## src/rtl/dvs_ravens_pkg.sv

```systemverilog
// Shared DVS/RAVENS definitions: packed event layout, replay FSM states and
// the microsecond-to-cycle conversion used by the event replayer.
package dvs_ravens_pkg;

  localparam int DVS_X_ADDR_BITS          = 9;
  localparam int DVS_Y_ADDR_BITS          = 9;
  localparam int TIMESTAMP_US_BITS        = 48;
  localparam int EVENT_BITS               = 67;
  localparam int TIMESTAMP_CLK_CYCLE_BITS = 55;
  localparam int CLK_PERIOD_US_DIVISOR    = 100;

  typedef struct packed {
    logic [DVS_X_ADDR_BITS-1:0]   x;
    logic [DVS_Y_ADDR_BITS-1:0]   y;
    logic                         polarity;
    logic [TIMESTAMP_US_BITS-1:0] timestamp_us;
  } dvs_event_t;

  typedef enum logic [1:0] {
    IDLE,
    WAIT,
    EMIT
  } replay_state_t;

  // x100 as 64x + 32x + 4x so no hard multiplier is inferred
  function automatic logic [TIMESTAMP_CLK_CYCLE_BITS-1:0] us_to_cycles(
    input logic [TIMESTAMP_US_BITS-1:0] d
  );
    logic [TIMESTAMP_CLK_CYCLE_BITS-1:0] e;
    e = {{(TIMESTAMP_CLK_CYCLE_BITS-TIMESTAMP_US_BITS){1'b0}}, d};
    return (e << 6) + (e << 5) + (e << 2);
  endfunction

endpackage

```

## src/rtl/dvs_event_replay_timer.sv

```systemverilog
// Replay time base: counts clock cycles since the first accepted event,
// saturating at all-ones so very long sessions never wrap.
module dvs_cycle_timer
  import dvs_ravens_pkg::*;
(
  input  logic                                clk,
  input  logic                                rst,
  input  logic                                restart,
  input  logic                                first_accept,
  output logic                                started,
  output logic [TIMESTAMP_CLK_CYCLE_BITS-1:0] cycle_cnt
);

  always_ff @(posedge clk or posedge rst) begin
    if (rst) begin
      started   <= 1'b0;
      cycle_cnt <= '0;
    end else if (restart) begin
      started   <= 1'b0;
      cycle_cnt <= '0;
    end else if (first_accept) begin
      started   <= 1'b1;
      cycle_cnt <= '0;
    end else if (started && (cycle_cnt != '1)) begin
      cycle_cnt <= cycle_cnt + 1'b1;
    end
  end

endmodule

```

## src/rtl/dvs_event_replay.sv

```systemverilog
// Unpacks DVS events and releases each one at the cycle matching its
// timestamp offset from the first event, flagging releases that slipped.
module dvs_event_replay
  import dvs_ravens_pkg::*;
#(
  parameter int unsigned LATE_TOL_CYCLES = CLK_PERIOD_US_DIVISOR
) (
  input  logic                         clk,
  input  logic                         rst,
  input  logic                         restart,
  input  logic                         in_valid,
  output logic                         in_ready,
  input  logic [EVENT_BITS-1:0]        in_event,
  output logic                         out_valid,
  input  logic                         out_ready,
  output logic [DVS_X_ADDR_BITS-1:0]   out_x,
  output logic [DVS_Y_ADDR_BITS-1:0]   out_y,
  output logic                         out_polarity,
  output logic [TIMESTAMP_US_BITS-1:0] out_timestamp_us,
  output logic                         out_late
);

  localparam logic [TIMESTAMP_CLK_CYCLE_BITS-1:0] LATE_TOL =
    TIMESTAMP_CLK_CYCLE_BITS'(LATE_TOL_CYCLES);

  replay_state_t                       state_reg;
  logic                                in_ready_reg;
  logic [TIMESTAMP_US_BITS-1:0]        base_ts_reg;
  logic [TIMESTAMP_CLK_CYCLE_BITS-1:0] target_reg;
  logic                                nonmono_reg;

  dvs_event_t                          ev;
  logic                                accept;
  logic                                started;
  logic [TIMESTAMP_CLK_CYCLE_BITS-1:0] cycle_cnt;
  logic                                nonmono;
  logic [TIMESTAMP_US_BITS-1:0]        delta;
  logic [TIMESTAMP_CLK_CYCLE_BITS-1:0] target_next;
  logic [TIMESTAMP_CLK_CYCLE_BITS-1:0] slack;
  logic                                late_next;

  assign ev       = dvs_event_t'(in_event);
  // restart beats a coincident handshake, so gate the ready combinationally
  assign in_ready = in_ready_reg & ~restart;
  assign accept   = in_valid & in_ready;

  // the first event after reset/restart is its own base: zero offset
  assign nonmono     = started && (ev.timestamp_us < base_ts_reg);
  assign delta       = started ? (ev.timestamp_us - base_ts_reg) : '0;
  assign target_next = nonmono ? '0 : us_to_cycles(delta);
  assign slack       = cycle_cnt - target_reg;
  assign late_next   = nonmono_reg | (slack > LATE_TOL);

  dvs_cycle_timer u_timer (
    .clk          (clk),
    .rst          (rst),
    .restart      (restart),
    .first_accept (accept & ~started),
    .started      (started),
    .cycle_cnt    (cycle_cnt)
  );

  always_ff @(posedge clk or posedge rst) begin
    if (rst) begin
      state_reg        <= IDLE;
      in_ready_reg     <= 1'b1;
      out_valid        <= 1'b0;
      out_late         <= 1'b0;
      out_x            <= '0;
      out_y            <= '0;
      out_polarity     <= 1'b0;
      out_timestamp_us <= '0;
      base_ts_reg      <= '0;
      target_reg       <= '0;
      nonmono_reg      <= 1'b0;
    end else if (restart) begin
      state_reg    <= IDLE;
      in_ready_reg <= 1'b1;
      out_valid    <= 1'b0;
      out_late     <= 1'b0;
    end else begin
      case (state_reg)
        IDLE: begin
          if (accept) begin
            out_x            <= ev.x;
            out_y            <= ev.y;
            out_polarity     <= ev.polarity;
            out_timestamp_us <= ev.timestamp_us;
            target_reg       <= target_next;
            nonmono_reg      <= nonmono;
            if (!started) base_ts_reg <= ev.timestamp_us;
            in_ready_reg     <= 1'b0;
            state_reg        <= WAIT;
          end
        end
        WAIT: begin
          if (cycle_cnt >= target_reg) begin
            out_late  <= late_next;
            out_valid <= 1'b1;
            state_reg <= EMIT;
          end
        end
        EMIT: begin
          if (out_ready) begin
            out_valid    <= 1'b0;
            out_late     <= 1'b0;
            in_ready_reg <= 1'b1;
            state_reg    <= IDLE;
          end
        end
        default: begin
          state_reg    <= IDLE;
          in_ready_reg <= 1'b1;
          out_valid    <= 1'b0;
        end
      endcase
    end
  end

endmodule

```

## config.mk

```make
export PLATFORM = ihp-sg13g2
export DESIGN_NAME = dvs_event_replay
export DESIGN_NICKNAME = d
export VERILOG_FILES = /design/src/rtl/dvs_ravens_pkg.sv /design/src/rtl/dvs_event_replay_timer.sv /design/src/rtl/dvs_event_replay.sv
export SDC_FILE = /design/constraint.sdc
export NUM_CORES = 1
export LEC_CHECK = 0
export BUFFER_PORTS_ARGS = -buffer_cell sg13g2_buf_2
export CAP_MARGIN = 10
export CORE_AREA = 20 20 410 413
export DETAILED_ROUTE_END_ITERATION = 8
export DIE_AREA = 0 0 430 433
export GPL_TIMING_DRIVEN = 0
export PLACE_DENSITY_LB_ADDON = 0.08
export SLEW_MARGIN = 0
export SYNTH_ARGS = -nofsm -noshare
export SYNTH_HDL_FRONTEND = slang
export SYNTH_SLANG_ARGS = --single-unit
export TNS_END_PERCENT = 5
```

## constraint.sdc

```tcl
create_clock -name clk -period 8.95 [get_ports clk]
set_input_delay 2.685 -clock clk [delete_from_list [all_inputs] [get_ports clk]]
set_output_delay 2.685 -clock clk [all_outputs]
set_load 0.05 [all_outputs]
```

==> out/qor.log, run 1 <==
INFO  routing        wl_metal3=64.3mm
INFO  clock_tree     numClockSinks=230
INFO  final_layout   final-seq-area=11300um2
INFO  clock_tree     worst_skew_pair.late_latency=0.28ns
INFO  status         run_status=finished clean
INFO  logic_synthesis syn_nets=3744
INFO  timing         worst_slew_pin_slew=0.744ns
INFO  floorplan      floorplan.die.height=433um
INFO  pwr            static-leakage-power=6500nW
INFO  job            max_cap_violations=0
INFO  pwr            power.ir.vdd_worst=2.91mV
INFO  logic_synthesis ys_seq_elements=230
INFO  routing        wirelength_metal2=62.6mm
INFO  floorplan      die_w=430um
INFO  clock_tree     clock_tree_from_tritoncts=done
INFO  routing        initialDrtViolationCount=1111
INFO  final_layout   finalNonFillerCells=4079
INFO  final_layout   area_of_combinational_cells_with_multiple_inputs=29200um2
INFO  routing        remaining_drc_errors=0
INFO  timing         hold_violations=0
INFO  timing         max_fanout_violation_count=0
INFO  routing        routed-via-count=26100
INFO  setup_path     criticalPathCategory=input pin to flip-flop
INFO  routing        drt-vias-per-instance=6.39
INFO  logic_synthesis synth.area.top_cells=dfrbpq_1, o21ai_1, xnor2_1, buf_1, mux2_1
INFO  timing         period_minus_slack=8.59ns
INFO  clock_tree     post_cts_hold_buffer_count=0
INFO  logic_synthesis netlist_instances=3672
INFO  floorplan      initial_core_util=29.9%
INFO  setup_path     worst-path-max-fanout=8
INFO  floorplan      placementRows=103
INFO  routing        wl_per_cell=31.6um
INFO  routing        drt_pass1_iterations=5
INFO  logic_synthesis yosys.area.top_type=dfrbpq_1
INFO  clock_tree     cts_htree_levels=3
INFO  grt            grt_util_all_layers=8.80%
INFO  timing         clock_skew=0.0157ns
INFO  clock_tree     clock_tree.root_cell=buf_16
INFO  logic_synthesis netlist-cell-type-count=39
INFO  logic_synthesis synth.cell_area=45300um2
INFO  final_layout   antenna-diode-count=0
INFO  clock_tree     cts_made_buffers=38
INFO  setup_path     crit_path_required_time=9.09ns
INFO  place          numPortBuffers=101
INFO  timing         setup_viol=0
INFO  grt            grt_max_degree=9
INFO  clock_tree     worst_setup_hold_path_clk_slew=0.02ns
INFO  place          hpwl_detailed=106mm
INFO  routing        detailroute.wirelength.metal4=2.10mm
INFO  setup_path     cp-end-kind=flip-flop
INFO  place          placed_cells_incl_taps=3973
INFO  final_layout   num-nets-final=4148
INFO  logic_synthesis post-synth-top-area-fraction=24.8%
INFO  routing        drt-total-wl=129mm
INFO  logic_synthesis yosys_warnings=1
INFO  min_path       hp-class=flip-flop to flip-flop
INFO  place          gp_congestion=0.502
INFO  logic_synthesis post_synthesis_mean_instance_area=12.3um2
INFO  floorplan      die_area=186000um2
INFO  timing         slew_headroom=70.3%
INFO  setup_path     worst_ep_arrival_time=8.73ns
INFO  final_layout   final_layout_fill_cell_count=10500
INFO  logic_synthesis synth_seq_area_share=24.8%
INFO  pwr            pwr_density_cell=118nW/um2
INFO  floorplan      well_tap_count=0
INFO  floorplan      io_pins=142
INFO  grt            grt-ovfl-total=0
INFO  grt            grt_antenna_before_repair=0
INFO  final_layout   area_delta_synth_final=11.0%
INFO  setup_path     crit_path_top_delay_cell=a221oi_1
INFO  setup_path     largest_incremental_delay_on_the_critical_path=0.25ns
INFO  clock_tree     clock_tree.buffer_depth=3
INFO  routing        postRouteAntennaNets=0
INFO  grt            via_count_of_the_first_global_routing_pass=27000
INFO  grt            grt_pass1_wl=192mm
INFO  final_layout   largest_reg_flops=55
INFO  timing         maxSlewViolCount=0
INFO  final_layout   share_of_layout_cells_above_drive_strength_1=9.32%
INFO  setup_path     startpoint_type=input pin
INFO  pwr            fin_total_pwr=5.93mW
INFO  timing         final_min_period_over_clock_period=96.0%
INFO  floorplan      core=152000um2
INFO  timing         maxClockFrequency=0.116GHz
## synthesized netlist by cell type
cell type / n
o21ai_1: 365
buf_1: 357
nor2_1: 337
nand2_1: 330
dfrbpq_1: 230
xnor2_1: 211
a21oi_1: 180
nor3_1: 147
nand3_1: 146
mux2_1: 137
nand2b_1: 127
buf_2: 114
inv_1: 109
nor2b_1: 108
a221oi_1: 97
and2_1: 79
xor2_1: 79
a21o_1: 76
nand4_1: 75
a22oi_1: 67
nor4_1: 56
or2_1: 39
buf_4: 34
nand3b_1: 34
and3_1: 31
and4_1: 24
or4_1: 20
or3_1: 17
buf_8: 11
a21oi_2: 8
nor4_2: 7
nor3_2: 6
nor2b_2: 5
nand2_2: 2
nand2b_2: 2
nor2_2: 2
and3_2: 1
inv_2: 1
mux4_1: 1
## critical path: cells and delay by family
family                 cells  cell delay (ns)
AOI/OAI and AO/OA         18             2.21
buffers and inverters     21             2.28
and+or+nand+nor           13             1.54
## final cells by class
class                      count  area share (%)
clock buffer                  41            3.69
sequential                   230            22.4
timing repair buffer         369            6.00
inverter                     110            1.19
multi-input combinational   2816            58.0
buffer                       511            8.76
clock inverter                 2          0.0216
## metrics by stage
stage               hold WS (ns)  util [%]  instance area [um2]  setup slack [ns]  setup TNS, ns
finish                     0.283      33.2                50400             0.356              0
global route               0.300      33.2                50400           -0.0275        -0.0400
CTS                        0.284      32.7                49700           0.00181              0
detailed placement         0.275      31.4                47700            -0.927          -4.83
global placement           0.275      30.5                46300            -0.434         -37.32
floorplan                  0.263         -                45300              1.18              0
## final timing paths
check | startpoint | to | slack [ns] | depth (start not counted)
setup / recovery | in_event[0] | target_reg[53]$_DFFE_PP0P_ | 0.36 | 52
hold / removal | out_timestamp_us[35]$_DFFE_PP0P_ | out_timestamp_us[35]$_DFFE_PP0P_ | 0.28 | 2
setup reg to reg | u_timer.started$_DFFE_PP0P_ | target_reg[53]$_DFFE_PP0P_ | 0.86 | 49
hold reg to reg | out_timestamp_us[35]$_DFFE_PP0P_ | out_timestamp_us[35]$_DFFE_PP0P_ | 0.28 | 2
max in group asynchronous | rst | u_timer.cycle_cnt[31]$_DFFE_PP0P_ | 4.70 | 8
min in group asynchronous | rst | base_ts_reg[18]$_DFFE_PP0P_ | 3.20 | 4
## routing by layer
| metal | share of wire, % | global-route usage (%) |
|---|---|---|
| Metal3 | 50 | 16.2 |
| Metal2 | 49 | 19.2 |
| Metal4 | 1.6 | 0.0310 |
| Metal5 | 0 | 0 |
## cell usage in the layout (no fill, tap or decap), drive strengths merged, types with 34 or more instances in the layout
master	count
nor4	63
a22oi	67
nor2b	113
a21oi	188
mux2	137
or2	39
nor3	153
nor2	339
inv	112
xor2	79
dfrbpq	230
o21ai	365
nand2b	129
nand4	75
a221oi	97
nand3	146
xnor2	211
a21o	76
nand3b	34
nand2	332
and2	79
buf	921
## cell families after synthesis
family | after synthesis | synth area share (%)
xor gates and xnor gates | 290 | 9.28
muxes | 138 | 5.57
and+or+nand+nor | 1595 | 31.3
buffers and inverters | 626 | 11.0
AOI/OAI and AO/OA | 793 | 18.0
DFF | 230 | 24.8
## report_power, final
part | internal (mW) | switching (mW)
logic | 1.24 | 1.84
registers | 1.73 | 0.0748
clock network | 0.668 | 0.367
total | 3.64 | 2.28
## what timing repair did
| action | in CTS | in global routing |
|---|---|---|
| resized for setup | 15 | 52 |
| endpoints found under the setup margin | 6 | 6 |
| setup buffers | 8 | 60 |
| pin swaps | 8 | 54 |
| cloned | 0 | 0 |
Note: power is estimated with default switching activity, not from simulation.
==> inputs of run 2 (changes only) <==
--- a/config.mk
+++ b/config.mk
@@ -11,7 +11,7 @@
 export DETAILED_ROUTE_END_ITERATION = 8
 export DIE_AREA = 0 0 430 433
 export GPL_TIMING_DRIVEN = 0
-export PLACE_DENSITY_LB_ADDON = 0.08
+export PLACE_DENSITY = 0.46
 export SLEW_MARGIN = 0
 export SYNTH_ARGS = -nofsm -noshare
 export SYNTH_HDL_FRONTEND = slang
==> run 2 against run 1 <==
  * Routed wire length is 2.5% lower
  * Maximum frequency is 0.28% lower
  * Flip-flop and latch count stayed put
  * Setup slack worse by 0.024 ns
  * Non-clock buffer count is 29 higher
  * Clock skew hardly changed
  * Cell count is 0.71% higher
  * Die area stayed put
  * Clock power hardly changed
  * Critical path depth is 3 lower
  * Combinational power hardly changed
  * Register-to-register slack better by 0.03 ns
  * Largest cell class unchanged
  * Highest routed layer is now Metal5
==> out/qor.log, run 2 (synthesis gave the netlist of run 1 again) <==
INFO  timing         slew_headroom=73.7% [was 70.3%]
INFO  routing        wl_per_cell=30.6um [was 31.6 um]
INFO  job            max_cap_violations=0 [unchanged]
INFO  status         run_status=finished clean [unchanged]
INFO  final_layout   layout.cells.most_common_list=buf_1, o21ai_1, nor2_1 [unchanged]
INFO  final_layout   area_delta_synth_final=11.3% [was 11.0%]
INFO  min_path       min_from=out_timestamp_us[24]$_DFFE_PP0P_ [was out_timestamp_us[35]$_DFFE_PP0P_]
INFO  final_layout   share_of_layout_cells_above_drive_strength_1=9.03% [was 9.32%]
INFO  setup_path     worst_ep_arrival_time=8.75ns [was 8.73 ns]
INFO  floorplan      io_pins=142 [unchanged]
INFO  pwr            static-leakage-power=6510nW [was 6500 nW]
INFO  final_layout   final_common_cell=buf_1 [unchanged]
INFO  timing         maxSlewViolCount=0 [unchanged]
INFO  setup_path     worst_r2r_path_depth=49 [unchanged]
INFO  clock_tree     clock_tree.buffer_depth=3 [unchanged]
INFO  floorplan      die_w=430um [unchanged]
INFO  final_layout   finalNonFillerCells=4108 [was 4079]
INFO  floorplan      well_tap_count=0 [unchanged]
INFO  clock_tree     post_cts_hold_buffer_count=0 [unchanged]
INFO  setup_path     crit_top_cell=a221oi_1
INFO  clock_tree     worst_setup_hold_path_clk_slew=0.02ns [about the same]
INFO  place          hpwl_detailed=102mm [was 106 mm]
INFO  clock_tree     clock_tree.root_cell=buf_16 [unchanged]
INFO  grt            via_count_of_the_first_global_routing_pass=26200 [was 27000]
INFO  final_layout   num-nets-final=4177 [was 4148]
INFO  clock_tree     numClockSinks=230 [unchanged]
INFO  timing         fin_tns_setup=0ns [unchanged]
INFO  setup_path     worst-path-max-fanout=8 [unchanged]
INFO  clock_tree     worst_skew_pair.late_latency=0.28ns [about the same]
INFO  routing        initialDrtViolationCount=1322 [was 1111]
INFO  timing         final_min_period_over_clock_period=96.3% [was 96.0%]
INFO  setup_path     crit-reg2reg-launch=u_timer.started$_DFFE_PP0P_ [unchanged]
INFO  clock_tree     cts_htree_levels=3 [unchanged]
INFO  floorplan      floorplan.die.height=433um [unchanged]
INFO  timing         setup_viol=0 [unchanged]
INFO  grt            grt_util_all_layers=8.49% [was 8.80%]
INFO  grt            grt_max_degree=9 [unchanged]
INFO  timing         hold_violations=0 [unchanged]
INFO  floorplan      initial_core_util=29.9% [unchanged]
INFO  setup_path     criticalPathCategory=input pin to flip-flop [unchanged]
INFO  routing        routed-via-count=26100 [about the same]
INFO  grt            grt_pass1_wl=186mm [was 192 mm]
INFO  setup_path     startpoint_type=input pin [unchanged]
INFO  place          gp_congestion=0.500 [was 0.502]
INFO  pwr            fin_total_pwr=5.96mW [was 5.93 mW]
INFO  setup_path     largest_incremental_delay_on_the_critical_path=0.31ns [was 0.25 ns]
INFO  setup_path     reg2reg_slack=0.89ns [was 0.86 ns]
INFO  timing         final_hold_slack=0.283ns [about the same]
INFO  final_layout   largest_reg_flops=55 [unchanged]
INFO  grt            grt-ovfl-total=0 [unchanged]
INFO  pwr            power.ir.vdd_worst=4.62mV [was 2.91 mV]
INFO  grt            grt_antenna_before_repair=2 [was 0]
INFO  timing         period_minus_slack=8.62ns [was 8.59 ns]
INFO  clock_tree     clock_tree_from_tritoncts=done [unchanged]
INFO  min_path       timing.hold.worst_endpoint=out_timestamp_us[24]$_DFFE_PP0P_ [was out_timestamp_us[35]$_DFFE_PP0P_]
INFO  place          numPortBuffers=101 [unchanged]
INFO  timing         clock_skew=0.0153ns [was 0.0157 ns]
INFO  min_path       hold_depth=2 [unchanged]
INFO  setup_path     regToRegEndpoint=target_reg[53]$_DFFE_PP0P_ [unchanged]
INFO  routing        remaining_drc_errors=0 [unchanged]
INFO  routing        drt-total-wl=126mm [was 129 mm]
INFO  timing         min_setup_slack_post_route=0.332ns [was 0.356 ns]
INFO  timing         worst_slew_pin_slew=0.659ns [was 0.744 ns]
INFO  place          detailed_place.area=47700um2 [about the same]
INFO  floorplan      core=152000um2 [unchanged]
INFO  place          dpl_ws=-0.908ns [was -0.927 ns]
INFO  final_layout   fin_util=33.3% [was 33.2%]
INFO  place          placed_cells_incl_taps=3974 [was 3973]
INFO  setup_path     cp-end-kind=flip-flop [unchanged]
INFO  setup_path     crit_path_top_delay_cell=a221oi_1 [unchanged]
INFO  routing        drt-vias-per-instance=6.36 [was 6.39]
INFO  routing        postRouteAntennaNets=0 [unchanged]
INFO  timing         max_fanout_violation_count=0 [unchanged]
INFO  routing        drt_pass1_iterations=5 [unchanged]
INFO  floorplan      placementRows=103 [unchanged]
INFO  timing         maxClockFrequency=0.116GHz [about the same]
INFO  min_path       hp-class=flip-flop to flip-flop [unchanged]
INFO  setup_path     crit_path_required_time=9.08ns [was 9.09 ns]
INFO  clock_tree     cts_made_buffers=38 [unchanged]
INFO  floorplan      die_area=186000um2 [unchanged]
INFO  final_layout   finalInstanceArea=50500um2 [was 50400 um2]
INFO  pwr            pwr_density_cell=118nW/um2 [about the same]
==> run 2: routing by layer <==
metal / GRT usage [%] / routed length, um / share of wire [%] / up-vias
Metal3: 15.0 / 60300 / 48 / 499
Metal2: 19.3 / 62200 / 49 / 12100
Metal5: 0 / 58 / 0.046 / -
Metal1: - / - / - / 13500
Metal4: 0.00664 / 3240 / 2.6 / 6
==> run 2: worst max path at each step <==
stage | cells past startpoint | end | slack [ns] | from
2_1_floorplan | 48 | target_reg[51]$_DFFE_PP0P_ | 1.18 | in_event[0]
3_3_place_gp | 2 | out_timestamp_us[44]$_DFFE_PP0P_ | -0.42 | rst
3_5_place_dp | 51 | target_reg[53]$_DFFE_PP0P_ | -0.91 | in_event[0]
4_1_cts | 53 | target_reg[53]$_DFFE_PP0P_ | 0.005 | in_event[0]
5_1_grt | 52 | target_reg[51]$_DFFE_PP0P_ | -0.08 | in_event[0]
6_report | 49 | target_reg[53]$_DFFE_PP0P_ | 0.33 | in_event[8]
==> run 2: where the power goes <==
group | switching [mW] | internal [mW]
Sequential | 0.0745 | 1.73
Combinational | 1.84 | 1.27
Clock | 0.373 | 0.668
==> run 2: layout make-up <==
cell class / instances / area (um2)
multi-input combinational: 2816 / 29200
clock buffer: 41 / 1860
antenna: 1 / 5.44
timing repair buffer: 395 / 3190
inverter: 110 / 601
buffer: 514 / 4410
clock inverter: 1 / 7.26
fill: 10400 / 101000
sequential: 230 / 11300
==> run 2: what timing repair did <==
action,4_1_cts,5_1_grt
endpoints found under the setup margin,6,6
pin swaps,8,43
setup buffers,8,88
resized for setup,11,39
==> run 2: critical path, delay by kind of cell <==
kind                      cells  cell delay (ns)
AOI/OAI and AO/OA            19             2.63
xor gates and xnor gates      1             0.09
buffers and inverters        18             2.08
and+or+nand+nor              11             1.23
